==> config.mk <==
export PLATFORM = asap7
export DESIGN_NAME = fsm_seq_scheduler
export DESIGN_NICKNAME = d
export VERILOG_FILES = /design/src/rtl/fsm_seq_scheduler.sv
export SDC_FILE = /design/constraint.sdc
export NUM_CORES = 1
export LEC_CHECK = 0
export BUFFER_PORTS_ARGS = -buffer_cell BUFx2_ASAP7_75t_R
export CAP_MARGIN = 10
export CORE_ASPECT_RATIO = 1.1
export CORE_MARGIN = 1.2
export CORE_UTILIZATION = 54
export CORNER = TC
export CTS_BUF_LIST = BUFx16f_ASAP7_75t_R
export CTS_CLUSTER_DIAMETER = 20
export CTS_CLUSTER_SIZE = 14
export DETAILED_ROUTE_END_ITERATION = 6
export PLACE_DENSITY = 0.81
export SLEW_MARGIN = 20
export SYNTH_ARGS = -nofsm -noshare
export SYNTH_HDL_FRONTEND = slang
export SYNTH_SLANG_ARGS = --single-unit
==> constraint.sdc <==
# times in ps, capacitances in fF
create_clock -name clk_i -period 326 [get_ports clk_i]
set_input_delay 16.3 -clock clk_i [delete_from_list [all_inputs] [get_ports clk_i]]
set_output_delay 16.3 -clock clk_i [all_outputs]
set_load 1 [all_outputs]
==> src/rtl/fsm_seq_scheduler.sv <==
// fsm_seq_scheduler: round-robin arbiter that lends one shared A/B/C phase sequencer to
// N_REQ requesters, one job per grant. Each job kicks the sequencer out of park, inserts
// the requested number of short s0->s4 loops, and acknowledges on the return to park.
// Optional macro WATCHDOG_EN adds a TIMEOUT-cycle abort; without it error_o is tied low.
module fsm_seq_scheduler #(
  parameter int unsigned N_REQ   = 4,
  parameter int unsigned REP_W   = 4,
  parameter int unsigned TIMEOUT = 64
) (
  input  logic                   clk_i,
  input  logic                   rst_ni,
  input  logic [N_REQ-1:0]       req_i,
  input  logic [N_REQ-1:0]       tail_i,
  input  logic [N_REQ*REP_W-1:0] reps_i,
  input  logic                   d_i,
  input  logic                   e_i,
  input  logic                   f_i,
  output logic                   a_o,
  output logic                   b_o,
  output logic                   c_o,
  output logic [N_REQ-1:0]       grant_o,
  output logic [N_REQ-1:0]       done_o,
  output logic                   busy_o,
  output logic                   error_o
);

  localparam int unsigned IdxW = $clog2(N_REQ);
  localparam logic [IdxW:0] NReqW = (IdxW + 1)'(N_REQ);

  typedef enum logic [2:0] {StParkWait, StIdle, StKick, StRun, StDone} state_e;

  state_e           state_q;
  logic [IdxW-1:0]  rr_q;
  logic [IdxW-1:0]  own_q;
  logic             tail_q;
  logic [REP_W-1:0] rep_cnt_q;
  logic [N_REQ-1:0] grant_q;
  logic [N_REQ-1:0] done_q;
  logic             busy_q;

  // Sequencer sits in s0 when none of its phase outputs is active.
  logic in_s0;
  assign in_s0 = ~d_i & ~e_i & ~f_i;

  logic [N_REQ-1:0] req_rot;
  logic [IdxW-1:0]  pick_off;
  logic [IdxW:0]    pick_sum;
  logic [IdxW-1:0]  pick_idx;
  logic             pick_vld;
  logic             pick_tail;
  logic [REP_W-1:0] pick_reps;
  logic [IdxW:0]    rr_sum;
  logic [IdxW-1:0]  rr_inc;

  // Round-robin pick: rotate requests so the pointer lands at bit 0, take the lowest set bit.
  always_comb begin
    req_rot  = N_REQ'({req_i, req_i} >> rr_q);
    pick_off = '0;
    pick_vld = 1'b0;
    for (int j = N_REQ - 1; j >= 0; j--) begin
      if (req_rot[j]) begin
        pick_vld = 1'b1;
        pick_off = IdxW'(j);
      end
    end
    pick_sum = {1'b0, rr_q} + {1'b0, pick_off};
    pick_idx = (pick_sum >= NReqW) ? IdxW'(pick_sum - NReqW) : pick_sum[IdxW-1:0];
    pick_tail = 1'b0;
    pick_reps = '0;
    for (int k = 0; k < N_REQ; k++) begin
      if (pick_idx == IdxW'(k)) begin
        pick_tail = tail_i[k];
        pick_reps = reps_i[k*REP_W +: REP_W];
      end
    end
    rr_sum = {1'b0, own_q} + (IdxW + 1)'(1);
    rr_inc = (rr_sum >= NReqW) ? '0 : rr_sum[IdxW-1:0];
  end

  // Sequencer drive: decoded from registered state and live phase inputs only.
  always_comb begin
    b_o = (state_q == StKick);
    c_o = (state_q == StKick) & tail_q;
    a_o = (state_q == StRun) & in_s0 & (rep_cnt_q != '0);
  end

`ifdef WATCHDOG_EN
  localparam int unsigned WdW = $clog2(TIMEOUT + 1);
  logic [WdW-1:0] wd_q;
  logic           error_q;
  logic           wd_hit;
  assign wd_hit  = (wd_q == WdW'(TIMEOUT - 1));
  assign error_o = error_q;
`else
  logic unused_timeout;
  assign unused_timeout = ^TIMEOUT;
  assign error_o = 1'b0;
`endif

  // Job sequencing FSM with registered grant/done/busy outputs.
  always_ff @(posedge clk_i) begin
    if (!rst_ni) begin
      state_q   <= StParkWait;
      rr_q      <= '0;
      own_q     <= '0;
      tail_q    <= 1'b0;
      rep_cnt_q <= '0;
      grant_q   <= '0;
      done_q    <= '0;
      busy_q    <= 1'b1;
`ifdef WATCHDOG_EN
      wd_q      <= '0;
      error_q   <= 1'b0;
`endif
    end else begin
      done_q <= '0;
      unique case (state_q)
        StParkWait: begin
          if (f_i) begin
            state_q <= StIdle;
            busy_q  <= 1'b0;
          end
        end
        StIdle: begin
          if (pick_vld) begin
            own_q     <= pick_idx;
            grant_q   <= N_REQ'(1) << pick_idx;
            tail_q    <= pick_tail;
            rep_cnt_q <= pick_reps;
            busy_q    <= 1'b1;
            state_q   <= StKick;
          end
        end
        StKick: state_q <= StRun;
        StRun: begin
          if (a_o) rep_cnt_q <= rep_cnt_q - REP_W'(1);
          if (f_i) begin
            state_q <= StDone;
            done_q  <= grant_q;
          end
        end
        StDone: begin
          grant_q <= '0;
          rr_q    <= rr_inc;
          busy_q  <= 1'b0;
          state_q <= StIdle;
        end
        default: state_q <= StParkWait;
      endcase
`ifdef WATCHDOG_EN
      error_q <= 1'b0;
      if (state_q == StKick) begin
        wd_q <= '0;
      end else if (state_q == StRun || state_q == StParkWait) begin
        wd_q <= wd_q + WdW'(1);
      end
      // A normal return to park wins over a timeout in the same cycle.
      if (wd_hit && !f_i && (state_q == StRun || state_q == StParkWait)) begin
        error_q <= 1'b1;
        grant_q <= '0;
        done_q  <= '0;
        busy_q  <= 1'b1;
        wd_q    <= '0;
        state_q <= StParkWait;
      end
`endif
    end
  end

  assign grant_o = grant_q;
  assign done_o  = done_q;
  assign busy_o  = busy_q;

endmodule
==> results.cfg, run 1 <==
[logic_synthesis]
synth_area_per_cell_um2 = 0.115
synthesis.area_um2 = 21.7
synthDistinctLibCells = 29
postSynthCellCount = 188
ys_ff_latch = 21
syn_nets = 217
yosys_warnings = 1
seq_area_frac_synth_pct = 28.2

[clocking]
clk_path_buf_depth = 2
clk_pin_slew_worst_paths_ps = 10
htreeDepth = 1
clkLatencyLatePin_ps = 37
cts_setup_buffers = 0
numCtsBuffers = 3
cts_tree = built
cts-root-buf = BUFx16f
ctsHoldBuffers = 0
cts_resized = 0
cts.sinks = 21

[worst_hold_path]
hold_start = rst_ni
min_to = rep_cnt_q[0]$_SDFFE_PN0P_
hold_path.class = in2reg
min_path_cells = 2

[timing]
worstMarginPinSlew_ps = 82.7
hold_violations = 0
tns_ps = 0
fin_skew_ps = 1.82
fmax_ghz = 3.63
setup_viol = 0
slew_viol_final = 0
period_needed_ps = 276
rsz0062_at_grt = no
fin_ws_ps = 50.2
fin_hold_ws_ps = 22.4
finalCritPeriodShare_pct = 84.6
timing.slew.headroom_pct = 74.2

[die]
dieArea_um2 = 76.3
fp.dieW_um = 8.44
ios = 42
core_um2 = 38.8
num_rows = 24
die_h_um = 9.05
floorplan.initialDensity_pct = 55.8

[worst_setup_path]
r2r_slack_ps = 50
r2r_start = state_q[0]$_SDFFE_PN0P_
worstSetupPathType = reg2reg
critical_path.max_fanout = 8
r2r_cells = 6
critical_path_required_ps = 358
arrival_ps = 308
r2r_end = tail_q$_SDFFE_PN0P_
start_kind = flop
critPathCaptureType = flop

[route]
wl_m4_um = 49
firstDrtPassIters = 3
wl_m3_um = 202
drc = 0
postRouteAntennaNets = 0
drt-total-wl_um = 436
wirelength_m2_um = 156
via_per_inst = 6.59
vias = 1779
drtIter0Drc = 59
wl_per_cell_um = 1.61

[placed_design]
pre_cts_ws_ps = 54.2
gp_congestion = 0.487
port_buffers = 40
hpwlAfterDp_um = 349
dpl-instance-area_um2 = 25.1

[global_routing]
grt_first_pass_wirelength_um = 712
overflow = 0
track_usage_pct = 7.39
grt_start_max_net_pins = 19
first_global_vias = 1695

[power_and_ir_drop]
leakage_uw = 0.0239
powerDensity_mw_per_mm2 = 8820
ir_worst_vdd_mv = 2.89

[final_layout]
drive_gt1_share_pct = 44.1
antennaDiodeCount = 0
finalInstanceArea_um2 = 26.1
final_common_cell = BUFx2
syn_to_final_growth_pct = 20.4
nets = 252
most-common-layout-cells = BUFx2 (40), INVx1 (28), DFFHQNx1 (21)
utilization_pct = 67.2

[status]
status = complete, no violations

[job]
maxCapViolCount = 0
[Yosys cell counts, drive strengths merged]
cell / count / share of area, %
AND2: 12 / 4.8
AND3: 10 / 4.0
OR3: 12 / 4.8
NOR2: 11 / 4.4
XNOR2: 4 / 3.0
NAND3: 2 / 1.5
OR2: 2 / 0.81
BUF: 13 / 5.4
INV: 29 / 5.9
OR4: 2 / 0.94
AOI21: 5 / 2.7
TIELO: 1 / 0.20
OR5: 1 / 0.61
AO22: 2 / 1.2
OA211: 11 / 5.9
AO221: 9 / 6.1
OA21: 18 / 8.5
NAND2: 5 / 2.0
DFFHQN: 21 / 28
AO21: 11 / 4.4
AOI211: 2 / 1.6
AND4: 3 / 1.4
OAI21: 1 / 0.54
AO222: 1 / 0.81
[sequential cells by signal, summed over array words and instances (netlist names)]
register	count
tail_q	1
rr_q	2
busy_o	1
state_q	3
done_o	4
rep_cnt_q	4
own_q	2
grant_o	4
[through the flow]
stage,std cells,total power [uW]
2_1_floorplan,188,129
3_5_place_dp,266,137
6_report,270,230
4_1_cts,270,230
3_3_place_gp,266,137
5_1_grt,270,236
[cell type report]
type                    instances  area (um^2)
clock buffers                   3        0.962
clock inverters                 1       0.0583
fillers                       235         12.7
inverters                      29         1.28
multi-input cells             124         13.0
flip-flops and latches         21         6.12
well taps                      48         1.40
tie cells                       1       0.0437
repair buffers                 43         3.18
[critical path: stages (launching register included)]
cell and delay [ps]:
DFFHQNx1 69, INVx1 41, AND3x1 40, NAND2x1 21
AO221x1 34, AO221x1 30, OA211x2 35
[power by group]
part | switching, uW | total (uW) | leakage [uW] | internal (uW)
Combinational | 21.2 | 48.2 | 0.0177 | 27.1
Sequential | 4.54 | 87.6 | 0.00465 | 83.0
Clock | 29.8 | 94.3 | 0.00159 | 64.5
[worst max-delay path by stage]
stage,start,end
2_1_floorplan,rr_q[0]$_SDFFE_PN0P_,tail_q$_SDFFE_PN0P_
3_3_place_gp,state_q[0]$_SDFFE_PN0P_,tail_q$_SDFFE_PN0P_
3_5_place_dp,state_q[0]$_SDFFE_PN0P_,tail_q$_SDFFE_PN0P_
4_1_cts,state_q[0]$_SDFFE_PN0P_,tail_q$_SDFFE_PN0P_
5_1_grt,state_q[0]$_SDFFE_PN0P_,tail_q$_SDFFE_PN0P_
6_report,state_q[0]$_SDFFE_PN0P_,tail_q$_SDFFE_PN0P_
[per-layer routing]
| layer | GRT usage (%) | part of all wire (%) | vias up |
|---|---|---|---|
| M7 | 0 | 0 | - |
| M6 | 0 | 0 | 0 |
| M5 | 3.82 | 6.2 | 0 |
| M4 | 2.46 | 11 | 28 |
| M3 | 14.3 | 46 | 121 |
| M2 | 15.6 | 36 | 910 |
| M1 | - | - | 720 |
[cell families after synthesis]
group | Yosys count | synth area share [%]
AO/OA/AOI/OAI | 60 | 31.8
flip-flops | 21 | 28.2
buffers and inverters | 42 | 11.4
XOR/XNOR | 4 | 2.96
other | 1 | 0.202
AND/OR/NAND/NOR | 60 | 25.4
No activity file was read; power rests on OpenSTA's default activity.
==> run 2, diff against run 1 <==
Settings changed: ABC_AREA from default to 1, CORE_UTILIZATION 54 to 50, PLACE_DENSITY 0.81 to 0.78.
Clock period 326 ps to 220 ps, I/O delays scaled along.
==> results.cfg, run 2 <==
[status]
status = finished with violations
failed_checks = negative setup slack

[timing]
rsz0062_at_grt = yes
setup_viol = 15
worstMarginPinSlew_ps = 77.0
hold_violations = 0
timing.slew.headroom_pct = 75.9
finalCritPeriodShare_pct = 161
fin_ws_ps = -135
fmax_ghz = 2.82
period_needed_ps = 355
fin_skew_ps = 1.43
slew_viol_final = 0

[worst_setup_path]
arrival_ps = 380
crit_top_cell = AOI21x1
cp_slowest_cell = DFFHQNx2
cpPeakStageDelay_ps = 83
r2r_start = rr_q[0]$_SDFFE_PN0P_
worstSetupPathType = reg2reg
critical_path.max_fanout = 7
start_kind = flop
critical_path_required_ps = 245
critPathCaptureType = flop
cp_cell_sequence = BUFx6f -> NAND2x2 -> AOI21x1 -> NOR2x1 -> NAND2x2 -> BUFx6f -> AOI21x1 -> OAI21x1 -> AOI21x1 -> BUFx3 -> AO21x1 -> AND2x2
crit_start = rr_q[0]$_SDFFE_PN0P_

[worst_hold_path]
hold_path.class = in2reg
hold_start = tail_i[1]

[clocking]
htreeDepth = 1
clk_path_buf_depth = 2
cts.sinks = 21
numCtsBuffers = 3
clkLatencyLatePin_ps = 36
cts_tree = built
clk_pin_slew_worst_paths_ps = 11
cts-root-buf = BUFx16f

[global_routing]
track_usage_pct = 7.71
first_global_vias = 2161
grt_start_max_net_pins = 13
overflow = 0
grt_first_pass_wirelength_um = 939

[die]
num_rows = 27
ios = 42
dieArea_um2 = 92.6
die_h_um = 9.98
core_um2 = 49.6
fp.dieW_um = 9.29
floorplan.initialDensity_pct = 52.6

[route]
wl_per_cell_um = 1.46
drc = 0
drt-total-wl_um = 558
vias = 2170
drtIter0Drc = 23
firstDrtPassIters = 2
via_per_inst = 5.70
postRouteAntennaNets = 0

[logic_synthesis]
ys_top_cells_by_count = INVx1 (45), DFFHQNx1 (21), NAND2x1 (21), OAI21x1 (21), NOR2x1 (19)
yosys_warnings = 1
syn_nets = 259
async_flop_share_pct = 0
synth_area_leaders = DFFHQNx1 (23%), OAI21x1 (9.4%), INVx1 (7.5%)
synth_most_common_cell = INVx1
synthDistinctLibCells = 35
ys_ff_latch = 21
synthesis.area_um2 = 26.1
synth_area_per_cell_um2 = 0.113
yosysTopAreaCell = DFFHQNx1
seq_area_frac_synth_pct = 23.5
postSynthCellCount = 230
synth_top_area_share_pct = 23.5
synthFlopType = DFFHQNx1

[power_and_ir_drop]
powerDensity_mw_per_mm2 = 12100
ir_worst_vdd_mv = 4.37
leakage_uw = 0.0373
p_total_uw = 452

[placed_design]
pre_cts_ws_ps = -134
place_inst = 363
port_buffers = 40
dpl-instance-area_um2 = 34.3
gp_congestion = 0.507
hpwlAfterDp_um = 447

[job]
maxCapViolCount = 0

[final_layout]
final_common_cell = BUFx3
syn_to_final_growth_pct = 42.8
nFillCells = 265
utilization_pct = 75.1
drive_gt1_share_pct = 50.2
finalInstanceArea_um2 = 37.2
most-common-layout-cells = BUFx3 (51), INVx1 (41), BUFx2 (41)
antennaDiodeCount = 0
fin_cells = 381
nets = 357
## run 2: changes by cell type after synthesis, sizes merged, moves of 11 or more
cell,before,now
OAI21,1,21
INV,29,50
NAND2,5,28
AOI21,5,16
## run 2: cells by family (layout without fill, tap and decap cells)
kind of cell,count (synthesis),count (layout),synth area share [%]
DFF,21,21,23.5
other,1,1,0.168
and+or+nand+nor,90,90,36.6
AOI/OAI and AO/OA,57,57,25.3
xor gates and xnor gates,4,4,2.46
buffers and inverters,57,154,12.0
## run 2: metrics by stage
stage	setup TNS (ps)	hold slack (ps)
after floorplan	-1330	16.8
after global routing	-1869	1.70
final	-1710	0.856
after detailed placement	-1644	36.9
after CTS	-1653	0.753
after global placement	-1567	36.8
## run 2: final timing paths
| check | endpoint | slack [ps] | depth (start not counted) |
|---|---|---|---|
| worst min register to register | own_q[1]$_SDFFE_PN0P_ | 63 | 1 |
| worst max register to register | grant_o[2]$_SDFFE_PN0P_ | -135 | 12 |
| worst max-delay path | grant_o[2]$_SDFFE_PN0P_ | -135 | 12 |
| worst min-delay path | tail_q$_SDFFE_PN0P_ | 0.9 | 3 |
## run 2: layout make-up
class                           count  area (um^2)  share of cell area [%]
Multi-Input combinational cell    151         17.5                    46.9
Timing Repair Buffer              100         8.62                    23.1
Sequential cell                    21         6.14                    16.5
Inverter                           50         2.39                    6.42
Tap cell                           54         1.57                    4.23
Clock buffer                        3        0.962                    2.58
Clock inverter                      1       0.0583                   0.157
Tie cell                            1       0.0437                   0.117
## run 2: routing by layer
layer / vias up / global-route usage (%) / routed length (um)
M6: 0 / 0 / 0
M3: 116 / 16.1 / 277
M1: 917 / - / -
M2: 1121 / 16.5 / 210
M7: - / 0 / 0
M4: 16 / 2.97 / 59
M5: 0 / 1.56 / 11
## run 2: where the power goes
group	leakage, uW	switching [uW]	internal, uW
combinational	0.0310	84.3	90.8
sequential	0.00471	5.60	130
clock	0.00159	45.2	95.7
## run 2: critical path, delay by kind of cell, from the launching register on
family                 cells  cell delay (ps)
flip-flops                 1               83
buffers and inverters      3               85
AND/OR/NAND/NOR            4               77
AO/OA/AOI/OAI              5               95
## run 2: timing repair
action / 4_1_cts / 5_1_grt
hold buffers: 2 / 0
gates resized for setup: 10 / 4
endpoints found under the hold margin: 1 / 0
setup endpoints to repair: 15 / 16
setup buffers: 12 / 2
pin swaps: 19 / 21
